$ cat src/rtl/dith_gen_if.sv
// rtl/dith_gen_if.sv - dither generator control inputs and modulation/trigger outputs
interface dith_gen_if #(
    parameter int W    = 16,
    parameter int HP_W = 24
);
    logic                   dithEN;
    logic [HP_W-1:0]        half_period;
    logic signed [W-1:0]    amp;
    logic signed [W-1:0]    mod_out;
    logic                   ref_out;
    logic                   trig;
    logic                   active;
    logic [31:0]            cyc_cnt;

    modport master (
        output dithEN, half_period, amp,
        input  mod_out, ref_out, trig, active, cyc_cnt
    );

    modport slave (
        input  dithEN, half_period, amp,
        output mod_out, ref_out, trig, active, cyc_cnt
    );
endinterface

$ cat src/rtl/dith_gen.sv
// rtl/dith_gen.sv - square-wave dither generator with whole-cycle enable gating
module dith_gen #(
    parameter int W    = 16,
    parameter int HP_W = 24
) (
    input  logic      clk,
    input  logic      rst_n,
    dith_gen_if.slave bus
);
    typedef enum logic [1:0] {IDLE, POS, NEG} state_t;

    localparam logic [HP_W-1:0]     HP_ONE = {{(HP_W-1){1'b0}}, 1'b1};
    localparam logic signed [W-1:0] MIN_V  = {1'b1, {(W-1){1'b0}}};
    localparam logic signed [W-1:0] MAX_V  = {1'b0, {(W-1){1'b1}}};

    state_t                 state_q, state_d;
    logic [HP_W-1:0]        cnt_q, cnt_d;
    logic [HP_W-1:0]        hp_q, hp_d;
    logic signed [W-1:0]    amp_q, amp_d;
    logic signed [W-1:0]    mod_q, mod_d;
    logic                   ref_q, ref_d;
    logic                   trig_q, trig_d;
    logic                   active_q, active_d;
    logic [31:0]            cyc_cnt_q, cyc_cnt_d;
    logic [HP_W-1:0]        hp_in;
    logic                   half_done;

    // Saturating negation so the most negative amplitude maps to the most positive.
    function automatic logic signed [W-1:0] sat_neg(input logic signed [W-1:0] x);
        if (x == MIN_V) begin
            return MAX_V;
        end
        return -x;
    endfunction

    always_comb begin
        state_d   = state_q;
        cnt_d     = cnt_q;
        hp_d      = hp_q;
        amp_d     = amp_q;
        trig_d    = 1'b0;
        cyc_cnt_d = cyc_cnt_q;
        hp_in     = (bus.half_period == '0) ? HP_ONE : bus.half_period;
        half_done = (cnt_q == hp_q - HP_ONE);

        case (state_q)
            IDLE: begin
                if (bus.dithEN) begin
                    hp_d    = hp_in;
                    amp_d   = bus.amp;
                    cnt_d   = '0;
                    state_d = POS;
                end
            end
            POS: begin
                if (half_done) begin
                    cnt_d   = '0;
                    state_d = NEG;
                end else begin
                    cnt_d = cnt_q + HP_ONE;
                end
            end
            NEG: begin
                if (half_done) begin
                    cnt_d     = '0;
                    trig_d    = 1'b1;
                    cyc_cnt_d = cyc_cnt_q + 32'd1;
                    if (bus.dithEN) begin
                        hp_d    = hp_in;
                        amp_d   = bus.amp;
                        state_d = POS;
                    end else begin
                        state_d = IDLE;
                    end
                end else begin
                    cnt_d = cnt_q + HP_ONE;
                end
            end
            default: state_d = IDLE;
        endcase

        // Outputs are decoded from the next state so they register in step with it.
        mod_d    = '0;
        ref_d    = 1'b0;
        active_d = 1'b0;
        case (state_d)
            POS: begin
                mod_d    = amp_d;
                ref_d    = 1'b1;
                active_d = 1'b1;
            end
            NEG: begin
                mod_d    = sat_neg(amp_d);
                active_d = 1'b1;
            end
            default: ;
        endcase
    end

    always_ff @(posedge clk) begin
        if (!rst_n) begin
            state_q   <= IDLE;
            cnt_q     <= '0;
            hp_q      <= HP_ONE;
            amp_q     <= '0;
            mod_q     <= '0;
            ref_q     <= 1'b0;
            trig_q    <= 1'b0;
            active_q  <= 1'b0;
            cyc_cnt_q <= '0;
        end else begin
            state_q   <= state_d;
            cnt_q     <= cnt_d;
            hp_q      <= hp_d;
            amp_q     <= amp_d;
            mod_q     <= mod_d;
            ref_q     <= ref_d;
            trig_q    <= trig_d;
            active_q  <= active_d;
            cyc_cnt_q <= cyc_cnt_d;
        end
    end

    assign bus.mod_out = mod_q;
    assign bus.ref_out = ref_q;
    assign bus.trig    = trig_q;
    assign bus.active  = active_q;
    assign bus.cyc_cnt = cyc_cnt_q;
endmodule
$ cat src/flat_wrapper.sv
// flat-port wrapper written by rule: the top's interface ports become plain ports
module dith_gen_flat 
#(
    parameter int W    = 16,
    parameter int HP_W = 24
)
  (clk, rst_n, bus_dithEN, bus_half_period, bus_amp, bus_mod_out, bus_ref_out, bus_trig, bus_active, bus_cyc_cnt);
  dith_gen_if #(.W(W), .HP_W(HP_W)) bus_i ();
  input  logic clk;
  input  logic rst_n;
  input wire logic [$bits(bus_i.dithEN)-1:0] bus_dithEN;
  input wire logic [$bits(bus_i.half_period)-1:0] bus_half_period;
  input wire logic [$bits(bus_i.amp)-1:0] bus_amp;
  output wire logic [$bits(bus_i.mod_out)-1:0] bus_mod_out;
  output wire logic [$bits(bus_i.ref_out)-1:0] bus_ref_out;
  output wire logic [$bits(bus_i.trig)-1:0] bus_trig;
  output wire logic [$bits(bus_i.active)-1:0] bus_active;
  output wire logic [$bits(bus_i.cyc_cnt)-1:0] bus_cyc_cnt;
  assign bus_i.dithEN = bus_dithEN;
  assign bus_i.half_period = bus_half_period;
  assign bus_i.amp = bus_amp;
  assign bus_mod_out = bus_i.mod_out;
  assign bus_ref_out = bus_i.ref_out;
  assign bus_trig = bus_i.trig;
  assign bus_active = bus_i.active;
  assign bus_cyc_cnt = bus_i.cyc_cnt;
  dith_gen #(.W(W), .HP_W(HP_W)) u_core (.clk(clk), .rst_n(rst_n), .bus(bus_i));
endmodule
$ cat config.mk
export PLATFORM = ihp-sg13g2
export DESIGN_NAME = dith_gen_flat
export DESIGN_NICKNAME = d
export VERILOG_FILES = /design/src/rtl/dith_gen_if.sv /design/src/rtl/dith_gen.sv /design/src/flat_wrapper.sv
export SDC_FILE = /design/constraint.sdc
export NUM_CORES = 1
export LEC_CHECK = 0
export ABC_CLOCK_PERIOD_IN_PS = 2220
export BUFFER_PORTS_ARGS = -buffer_cell sg13g2_buf_2
export CAP_MARGIN = 20
export CORE_ASPECT_RATIO = 1.25
export CORE_MARGIN = 22
export CORE_UTILIZATION = 53
export CTS_CLUSTER_SIZE = 4
export DETAILED_ROUTE_END_ITERATION = 7
export PLACE_DENSITY = 0.83
export SLEW_MARGIN = 15
export SYNTH_ARGS = -nofsm -noshare
export SYNTH_HDL_FRONTEND = slang
export SYNTH_SLANG_ARGS = --single-unit
$ cat constraint.sdc
create_clock -name clk -period 2.22 [get_ports clk]
set_input_delay 0.333 -clock clk [delete_from_list [all_inputs] [get_ports clk]]
set_output_delay 0.333 -clock clk [all_outputs]
set_load 0.01 [all_outputs]
==> results of run 1 <==
## metrics by stage
step | cell area [sq um] | std cells | setup WS, ns | setup TNS [ns]
2_1_floorplan | 13800 | 972 | 0.0000435 | 0
3_3_place_gp | 15200 | 1146 | -0.0806 | -0.360
3_5_place_dp | 15200 | 1146 | -0.138 | -4.24
4_1_cts | 17400 | 1243 | -0.138 | -1.51
5_1_grt | 18500 | 1281 | -0.459 | -31.94
6_report | 18500 | 1281 | -0.374 | -20.97
## Yosys cell counts, types with 8 or more instances
library cell,count
xnor2_1,24
nand3_1,21
buf_1,49
or4_1,14
nor2b_1,22
a221oi_1,23
nand3b_1,8
a21oi_1,63
a22oi_1,18
nand2_1,89
and2_1,37
o21ai_1,38
dfrbpq_1,116
nor4_1,23
a21o_1,20
inv_1,32
nand2b_1,19
nor2_1,93
buf_2,20
nor3_1,21
mux2_1,21
nand4_1,19
xor2_1,24
## area by class of cell
cell class | instances | area, sq um
fill | 854 | 5760
inverter | 32 | 181
clock buffer | 49 | 1500
sequential | 116 | 5690
multi-input combinational | 630 | 6800
clock inverter | 12 | 65.3
timing repair buffer | 326 | 3440
tie | 116 | 842
## final timing paths
path / from / endpoint / slack, ns / cells after the start
worst min register to register: u_core.hp_q[23] / u_core.hp_q[23] / 0.33 / 2
worst max register to register: u_core.hp_q[4] / u_core.bus.mod_out[12] / -0.37 / 14
worst min-delay path: bus_amp[5] / u_core.amp_q[5] / 0.14 / 3
worst max-delay path: u_core.hp_q[4] / u_core.bus.mod_out[12] / -0.37 / 14
## flip-flops by register name, indices dropped and copies added, names as in the netlist
name,cells
u_core.state_q,2
u_core.amp_q,16
u_core.cnt_q,24
u_core.hp_q,24
u_core.bus.active,1
u_core.bus.trig,1
u_core.bus.mod_out,16
u_core.bus.cyc_cnt,32
## per-layer routing
metal / part of all wire, % / global-route usage (%) / wire length, microns / up-vias
Metal5: 0.12 / 0 / 48 / -
Metal4: 16 / 1.27 / 6590 / 9
Metal3: 34 / 12.6 / 13500 / 877
Metal2: 50 / 30.0 / 19800 / 4036
Metal1: - / - / - / 3797
## timing repair
item / 4_1_cts / 5_1_grt
gates resized for setup: 60 / 118
setup endpoints to repair: 81 / 111
setup buffers: 37 / 52
pin swaps: 28 / 76
endpoints found under the hold margin: 0 / 0
## worst min-delay path, cell delays in order
cell     delay, ns
buf_2         0.07
nand2_2       0.03
a21oi_2       0.05
## power by group through the flow
stage                     sequential, uW  combinational (uW)  clock (uW)
after detailed placement            2980                 599           0
after floorplan                     2970                 396           0
after CTS                           2960                 663        3030
after global routing                2970                 936        3180
final                               2970                 883        3080
after global placement              2980                 587           0
## logic make-up (layout without fill, tap and decap cells)
| kind of cell | Yosys count | after routing | share of synthesized area, % |
|---|---|---|---|
| AOI/OAI and AO/OA | 163 | 163 | 13.2 |
| xor gates and xnor gates | 48 | 48 | 5.38 |
| buffers and inverters | 110 | 419 | 6.71 |
| DFF | 116 | 116 | 43.8 |
| muxes | 21 | 21 | 2.94 |
| other | 1 | 116 | 0.0560 |
| and+or+nand+nor | 398 | 398 | 27.9 |
==> metrics, run 1 <==
status complete, but fails checks; failing checks max-fanout violations, negative setup slack; per-cell routed wire length 31.2 microns; DR vias/cell just under 7; register clock-pin slew on the reported worst setup and hold paths approximately 0.030 ns; Slew Limit Fails 0; hold_buf cts 0; final worst slack -0.374 ns; Netlist cell types 35; Clock Power Share 44.4%; first-pass GRT wire length about 48000 microns; Final Cycle Share 117%; critical path buffer and inverter count 5; worst min-delay path class in -> reg; synth-to-layout area growth 42.9%; clk root buf buf_8; utilization after layout between 70% and 80%; Max VDD drop between 4000 and 5000 uV; Post-Syn Area roughly 0.013 sq mm; sequential share of power between 40% and 50%; Well Taps 0; layout cell share with drive strength beyond 1 24.0%; ranking of synthesized cells by area dfrbpq_1 (44%), nor2_1 (5.2%), nand2_1 (5.0%); CTS Buffer Depth 3; core footprint about 0.024 sq mm; Final min period between 2 and 3 ns; H-tree depth reported by CTS 5; most common cell after layout, fill and taps aside buf_1; post-synth top area share 43.8%; Yosys warning count 1; Rows 46; die height about 220 microns; chip width around 180 microns; CP arrival 2.81 ns; Net Sw Frac a little over a fifth; CP max stage delay 0.28 ns; Mapped Avg Cell Area approximately 15 sq um; HPWL Detailed approximately 22000 microns; initial antenna violation count 0; Synth Instances 857; Slew headroom about 85%; Net count, final about 1300; Sw Pwr ~1400 uW; Max Freq ~0.39 GHz; clock sink count 116; CP Cell Sequence or4_1, buf_1, buf_1, nor4_2, nor4_2, or4_1, or4_1, buf_2, or4_1, buf_2, a221oi_1, buf_1, o21ai_1, a221oi_1; Leakage ~0.54 uW; Max-cap violations 0; Diodes inserted 0; total power ~6900 uW; max-fanout violation count 1; PD cells ~370 mW/mm^2; largest net degree at the start of global routing 17; post-synthesis sequential area ratio ~44%; Slowest-stage cell, CP a221oi_1; DRT iter0 DRCs between 800 and 900; CTS Buf Count between 40 and 50; Worst Skew ~0.020 ns; full die area approximately 0.040 sq mm; IO Pins 94; Max Fanout on Critical Path 4; Cell Int Power ~5500 uW; Combinational Power Share between 10% and 20%; Hold Vio Cnt, Final 0; placer congestion estimate between 0.5 and 0.6; port buffer count between 90 and 100; vias in the first global route about 7000; Main synth FF type dfrbpq_1; overall routed net length ~40000 microns; Worst Path Required approximately 2.4 ns; Initial Util 53.4%; RSZ-0062 raised after global routing true; synthesized flop and latch total 116; router iterations before antenna repair 5; gr usage total a little over a tenth; antenna viol nets, final 0; Worst-Skew Late Latency between 0.3 and 0.4 ns; most frequent cells in the layout buf_1 (160), tiehi (116), buf_2 (114); # DRC 0; total number of vias roughly 8700; CP startpoint kind register; Hold Slack approximately 0.14 ns; CTS tree done; Slew @ Worst Pin ~0.36 ns; largest area contributor in the netlist dfrbpq_1; CP most frequent cell or4_1; Crit Path Category reg -> reg; Setup crit end kind register; Final setup violation count 110; family with the most delay on the worst path simple AND/OR/NAND/NOR gates; grt total ovfl 0
(Power assumes the default switching activity.)
==> inputs of run 2 (changes only) <==
--- a/config.mk
+++ b/config.mk
@@ -13,7 +13,9 @@
 export CORE_UTILIZATION = 53
 export CTS_CLUSTER_SIZE = 4
 export DETAILED_ROUTE_END_ITERATION = 7
+export GPL_ROUTABILITY_DRIVEN = 0
 export PLACE_DENSITY = 0.83
+export SETUP_SLACK_MARGIN = 0.5
 export SLEW_MARGIN = 15
 export SYNTH_ARGS = -nofsm -noshare
 export SYNTH_HDL_FRONTEND = slang
==> constraint.sdc (replaced) <==
create_clock -name clk -period 2.22 [get_ports clk]
set_input_delay 0.666 -clock clk [delete_from_list [all_inputs] [get_ports clk]]
set_output_delay 0.666 -clock clk [all_outputs]
set_load 0.01 [all_outputs]
==> metrics, run 2 (same netlist as run 1, synthesis figures left out) <==
status complete, but fails checks; failing checks max-fanout violations, negative setup slack; Slew @ Worst Pin between 0.3 and 0.4 ns; CP Cell Sequence buf_8, xor2_1, mux2_1, mux2_1, or4_1, or4_1, or4_1, buf_2, nand2_2, buf_8, mux2_1, o21ai_1, a221oi_1; antenna viol nets, final 0; CP Depth 13; Fillers 885; CP startpoint kind register; PD cells around 370 mW/mm^2; IO Pins 94; critical path buffer and inverter count 3; Diodes inserted 0; CP arrival roughly 2.8 ns; core footprint 0.0243 sq mm; synth-to-layout area growth 43.8%; max-fanout violation count 1; Final Cycle Share 118%; DP Worst Slack -0.185 ns; HPWL Detailed 21700 microns; hold path depth 2; Register Area approximately 0.0057 sq mm; Max-cap violations 0; RSZ-0062 raised after global routing true; critical path startpoint u_core.hp_q[6]; DR vias/cell between 6 and 7; clock sink count 116; layout cell share with drive strength beyond 1 between 20 and 30%; clk root buf buf_8; DRT iter0 DRCs 740; largest net degree at the start of global routing 17; Max VDD drop 10400 uV; Metal4 routed WL ~4500 microns; Crit Path Category reg -> reg; CTS Buf Count 49; most frequent cells in the layout buf_1 (134), buf_2 (121), tiehi (116); family with the most delay on the worst path simple AND/OR/NAND/NOR gates; area post-placement about 0.016 sq mm; Setup crit end kind register; overall routed net length 37100 microns; Worst-Skew Late Latency ~0.37 ns; gr usage total roughly 10%; Well Taps 0; full die area 0.0402 sq mm; highest routed layer Metal5; grt total ovfl 0; Net count, final between 1000 and 1500; total number of vias just over 8000; Final min period between 2 and 3 ns; Final setup violation count between 100 and 150; Slew headroom a little under nine tenths; Slowest-stage cell, CP or4_1; Slew Limit Fails 0; Hold Startpoint u_core.bus.cyc_cnt[22]; final worst slack -0.390 ns; Hold Vio Cnt, Final 0; initial antenna violation count 0; hold_buf cts 0; Metal2 Wirelength roughly 20000 microns; fin area around 0.019 sq mm; per-cell routed wire length roughly 30 microns; worst min-delay path class reg -> reg; multi-input gate area in the final layout 0.00700 sq mm; # DRC 0; Max Freq approximately 0.38 GHz; Max Fanout on Critical Path 7; CP max stage delay about 0.27 ns; Leakage roughly 0.53 uW; vias in the first global route about 7000; max FFs per register 32; Reg2Reg Depth 13; die height ~220 microns; WL Metal3 12800 microns; chip width around 180 microns; Initial Util between 50 and 60%; Worst Path Required ~2.4 ns; router iterations before antenna repair 5; Reg2Reg Launch Point u_core.hp_q[6]; port buffer count 93; most common cell after layout, fill and taps aside buf_1; CTS Buffer Depth 3; total power approximately 7000 uW; CTS tree done; first-pass GRT wire length around 47000 microns; Worst Skew about 0.0084 ns; H-tree depth reported by CTS 5; Rows 46; register clock-pin slew on the reported worst setup and hold paths about 0.020 ns
[run 2: cell types whose count changed in the layout (fill, tap and decap cells not counted), moves of 3 or more]
cell	delta
nand2_1	-15
buf_2	+7
buf_1	-26
nand2_2	+15
a21oi_1	-16
nor2_2	+3
nor2_1	-3
a21oi_2	+16
buf_8	-5
buf_16	+4
[run 2: repair_timing]
| item | CTS | global route |
|---|---|---|
| gates resized for setup | 45 | 111 |
| pin swaps | 18 | 40 |
| setup endpoints to repair | 115 | 116 |
| setup buffers | 24 | 37 |
[run 2: final timing paths]
check                                         endpoint  slack [ns]
worst max-delay path            u_core.bus.mod_out[10]       -0.39
worst min-delay path            u_core.bus.cyc_cnt[22]        0.33
worst max register to register  u_core.bus.mod_out[10]       -0.39
worst min register to register  u_core.bus.cyc_cnt[22]        0.33
[run 2: cell type report]
type | instances | area share (%)
multi-input cells | 630 | 37.5
tie cells | 116 | 4.52
repair buffers | 304 | 18.0
clock buffers | 50 | 8.11
inverters | 32 | 0.944
flip-flops and latches | 116 | 30.5
clock inverters | 12 | 0.350
[run 2: report_power, final]
part	switching [uW]	total [uW]	internal, uW
Sequential	45.6	2970	2930
Clock	888	3040	2150
Combinational	467	885	418
[run 2: worst min-delay path, delay by kind of cell (launching register included)]
| family | cells | cell delay, ns |
|---|---|---|
| compound gates | 1 | 0.04 |
| flops | 1 | 0.20 |
| simple gates | 1 | 0.06 |
[run 2: routing by layer]
metal / vias up / global-route usage (%)
Metal1: 3746 / -
Metal2: 3881 / 28.6
Metal3: 657 / 12.8
Metal4: 12 / 0.670
Metal5: - / 0
[run 2: metrics by stage]
stage | instances | hold slack, ns | TNS, ns | util, %
floorplan | 972 | 0.287 | -0.404 | -
global placement | 1137 | 0.314 | -1.40 | 63.9
detailed placement | 1137 | 0.320 | -3.15 | 63.9
CTS | 1223 | 0.332 | -0.227 | 72.2
global route | 1260 | 0.351 | -25.50 | 76.7
finish | 1260 | 0.334 | -18.69 | 76.7
==> inputs of run 3 (changes only) <==
--- a/config.mk
+++ b/config.mk
@@ -10,11 +10,11 @@
 export CAP_MARGIN = 20
 export CORE_ASPECT_RATIO = 1.25
 export CORE_MARGIN = 22
-export CORE_UTILIZATION = 53
+export CORE_UTILIZATION = 45
 export CTS_CLUSTER_SIZE = 4
 export DETAILED_ROUTE_END_ITERATION = 7
 export GPL_ROUTABILITY_DRIVEN = 0
-export PLACE_DENSITY = 0.83
+export PLACE_DENSITY = 0.73
 export SETUP_SLACK_MARGIN = 0.5
 export SLEW_MARGIN = 15
 export SYNTH_ARGS = -nofsm -noshare
==> metrics, run 3 (same netlist as run 1, synthesis figures left out) <==
Diodes inserted 0; Leakage between 0.7 and 0.8 uW; fin area between 0.015 and 0.02 sq mm; clock sink count approximately 120; full die area 0.0458 sq mm; antenna viol nets, final 0; # DRC 0; clk root buf buf_8; initial antenna violation count 0; Crit Path Category reg -> reg; placed cells approximately 1200; DRT iter0 DRCs around 360; worst min-delay path class reg -> reg; Worst Skew about 0.010 ns; Slew @ Worst Pin 0.379 ns; Final setup violation count ~110; status complete, but fails checks; DP Worst Slack -0.286 ns; Rows 50; chip width around 200 microns; synth-to-layout area growth 45.5%; failing checks max-fanout violations, negative setup slack; WL Metal3 approximately 12000 microns; Setup crit end kind register; Metal2 Wirelength between 15000 and 20000 microns; CP startpoint kind register; HPWL Detailed 21400 microns; H-tree depth reported by CTS 5; register clock-pin slew on the reported worst setup and hold paths 0.03 ns; Initial Util between 40% and 50%; grt total ovfl 0; area post-placement 0.0157 sq mm; most frequent cells in the layout buf_1 (167), buf_2 (138), tiehi (116); RSZ-0062 raised after global routing true; PD cells about 360 mW/mm^2; Metal4 routed WL ~1700 microns; Final min period between 2 and 2.5 ns; vias in the first global route 7140; CP arrival 2.67 ns; core footprint between 0.02 and 0.03 sq mm; gr usage total under 10%; Well Taps 0; Fillers 1415; CTS tree done; Worst-Skew Late Latency roughly 0.37 ns; largest net degree at the start of global routing 17; Max-cap violations 0; router iterations before antenna repair 5; IO Pins 94; Max VDD drop ~15000 uV; layout cell share with drive strength beyond 1 about 29%; Hold Vio Cnt, Final 0; final worst slack -0.196 ns; first-pass GRT wire length 46200 microns; Slew headroom roughly 85%; Worst Path Required approximately 2.5 ns; Slew Limit Fails 0; max-fanout violation count 1; Layout Cells excl Fill 1301; most common cell after layout, fill and taps aside buf_1; hold_buf cts 0; total number of vias roughly 7300; CTS Buffer Depth 3; max FFs per register 32; DR vias/cell ~5.6; per-cell routed wire length 23.4 microns; CTS Buf Count between 40 and 50; Net count, final between 1000 and 1500; overall routed net length 30400 microns; die height about 230 microns; Final Cycle Share 109%; Max Freq 0.414 GHz; Max Fanout on Critical Path 6; port buffer count just over 90
[run 3: cell types whose count changed in the layout (fill, tap and decap cells not counted), sizes merged]
cell  before  now
buf      354  395
[run 3: cell type report]
type	instances	area (sq um)	area share, %
sequential	116	5690	30.2
clock buffer	50	1510	8.02
multi-input combinational	630	7070	37.5
clock inverter	12	65.3	0.346
tie	116	842	4.47
timing repair buffer	345	3500	18.6
inverter	32	180	0.953
[run 3: power breakdown]
part           internal [uW]  total (uW)  switching [uW]
sequential              2920        2960            38.0
clock                   2150        3010             856
combinational            427         864             437
[run 3: metrics by stage]
stage / utilization [%] / setup TNS [ns] / hold WS [ns] / total power (uW)
finish: 65.8 / -12.40 / 0.316 / 6840
global route: 65.8 / -26.86 / 0.331 / 7050
CTS: 63.9 / -4.53 / 0.312 / 6760
detailed placement: 54.7 / -4.46 / 0.306 / 3630
global placement: 54.7 / -3.30 / 0.300 / 3620
floorplan: - / -0.404 / 0.287 / 3460
[run 3: what timing repair did]
item | 4_1_cts | 5_1_grt
pin swaps | 56 | 36
setup buffers | 56 | 27
gates resized for setup | 99 | 55
endpoints found under the setup margin | 116 | 116
[run 3: final timing paths]
check                       start               endpoint  slack, ns  cells past startpoint
setup reg to reg   u_core.hp_q[5]  u_core.bus.mod_out[7]      -0.20                     14
hold reg to reg   u_core.hp_q[23]        u_core.hp_q[23]       0.32                      2
hold / removal    u_core.hp_q[23]        u_core.hp_q[23]       0.32                      2
setup / recovery   u_core.hp_q[5]  u_core.bus.mod_out[7]      -0.20                     14
[run 3: critical path, cell delays in order, from the launching register on]
cell	delay [ns]
dfrbpq_1	0.21
or4_1	0.20
or4_1	0.26
buf_1	0.10
nor3_2	0.09
xnor2_1	0.12
or4_1	0.28
buf_1	0.10
or4_1	0.22
buf_2	0.10
nand2_2	0.08
buf_8	0.12
mux2_1	0.16
o21ai_1	0.12
a21o_1	0.13
[run 3: layer usage]
metal | track usage (%) | share of wire [%]
Metal5 | 0 | 0
Metal3 | 12.0 | 39
Metal4 | 0.333 | 5.7
Metal2 | 23.7 | 55
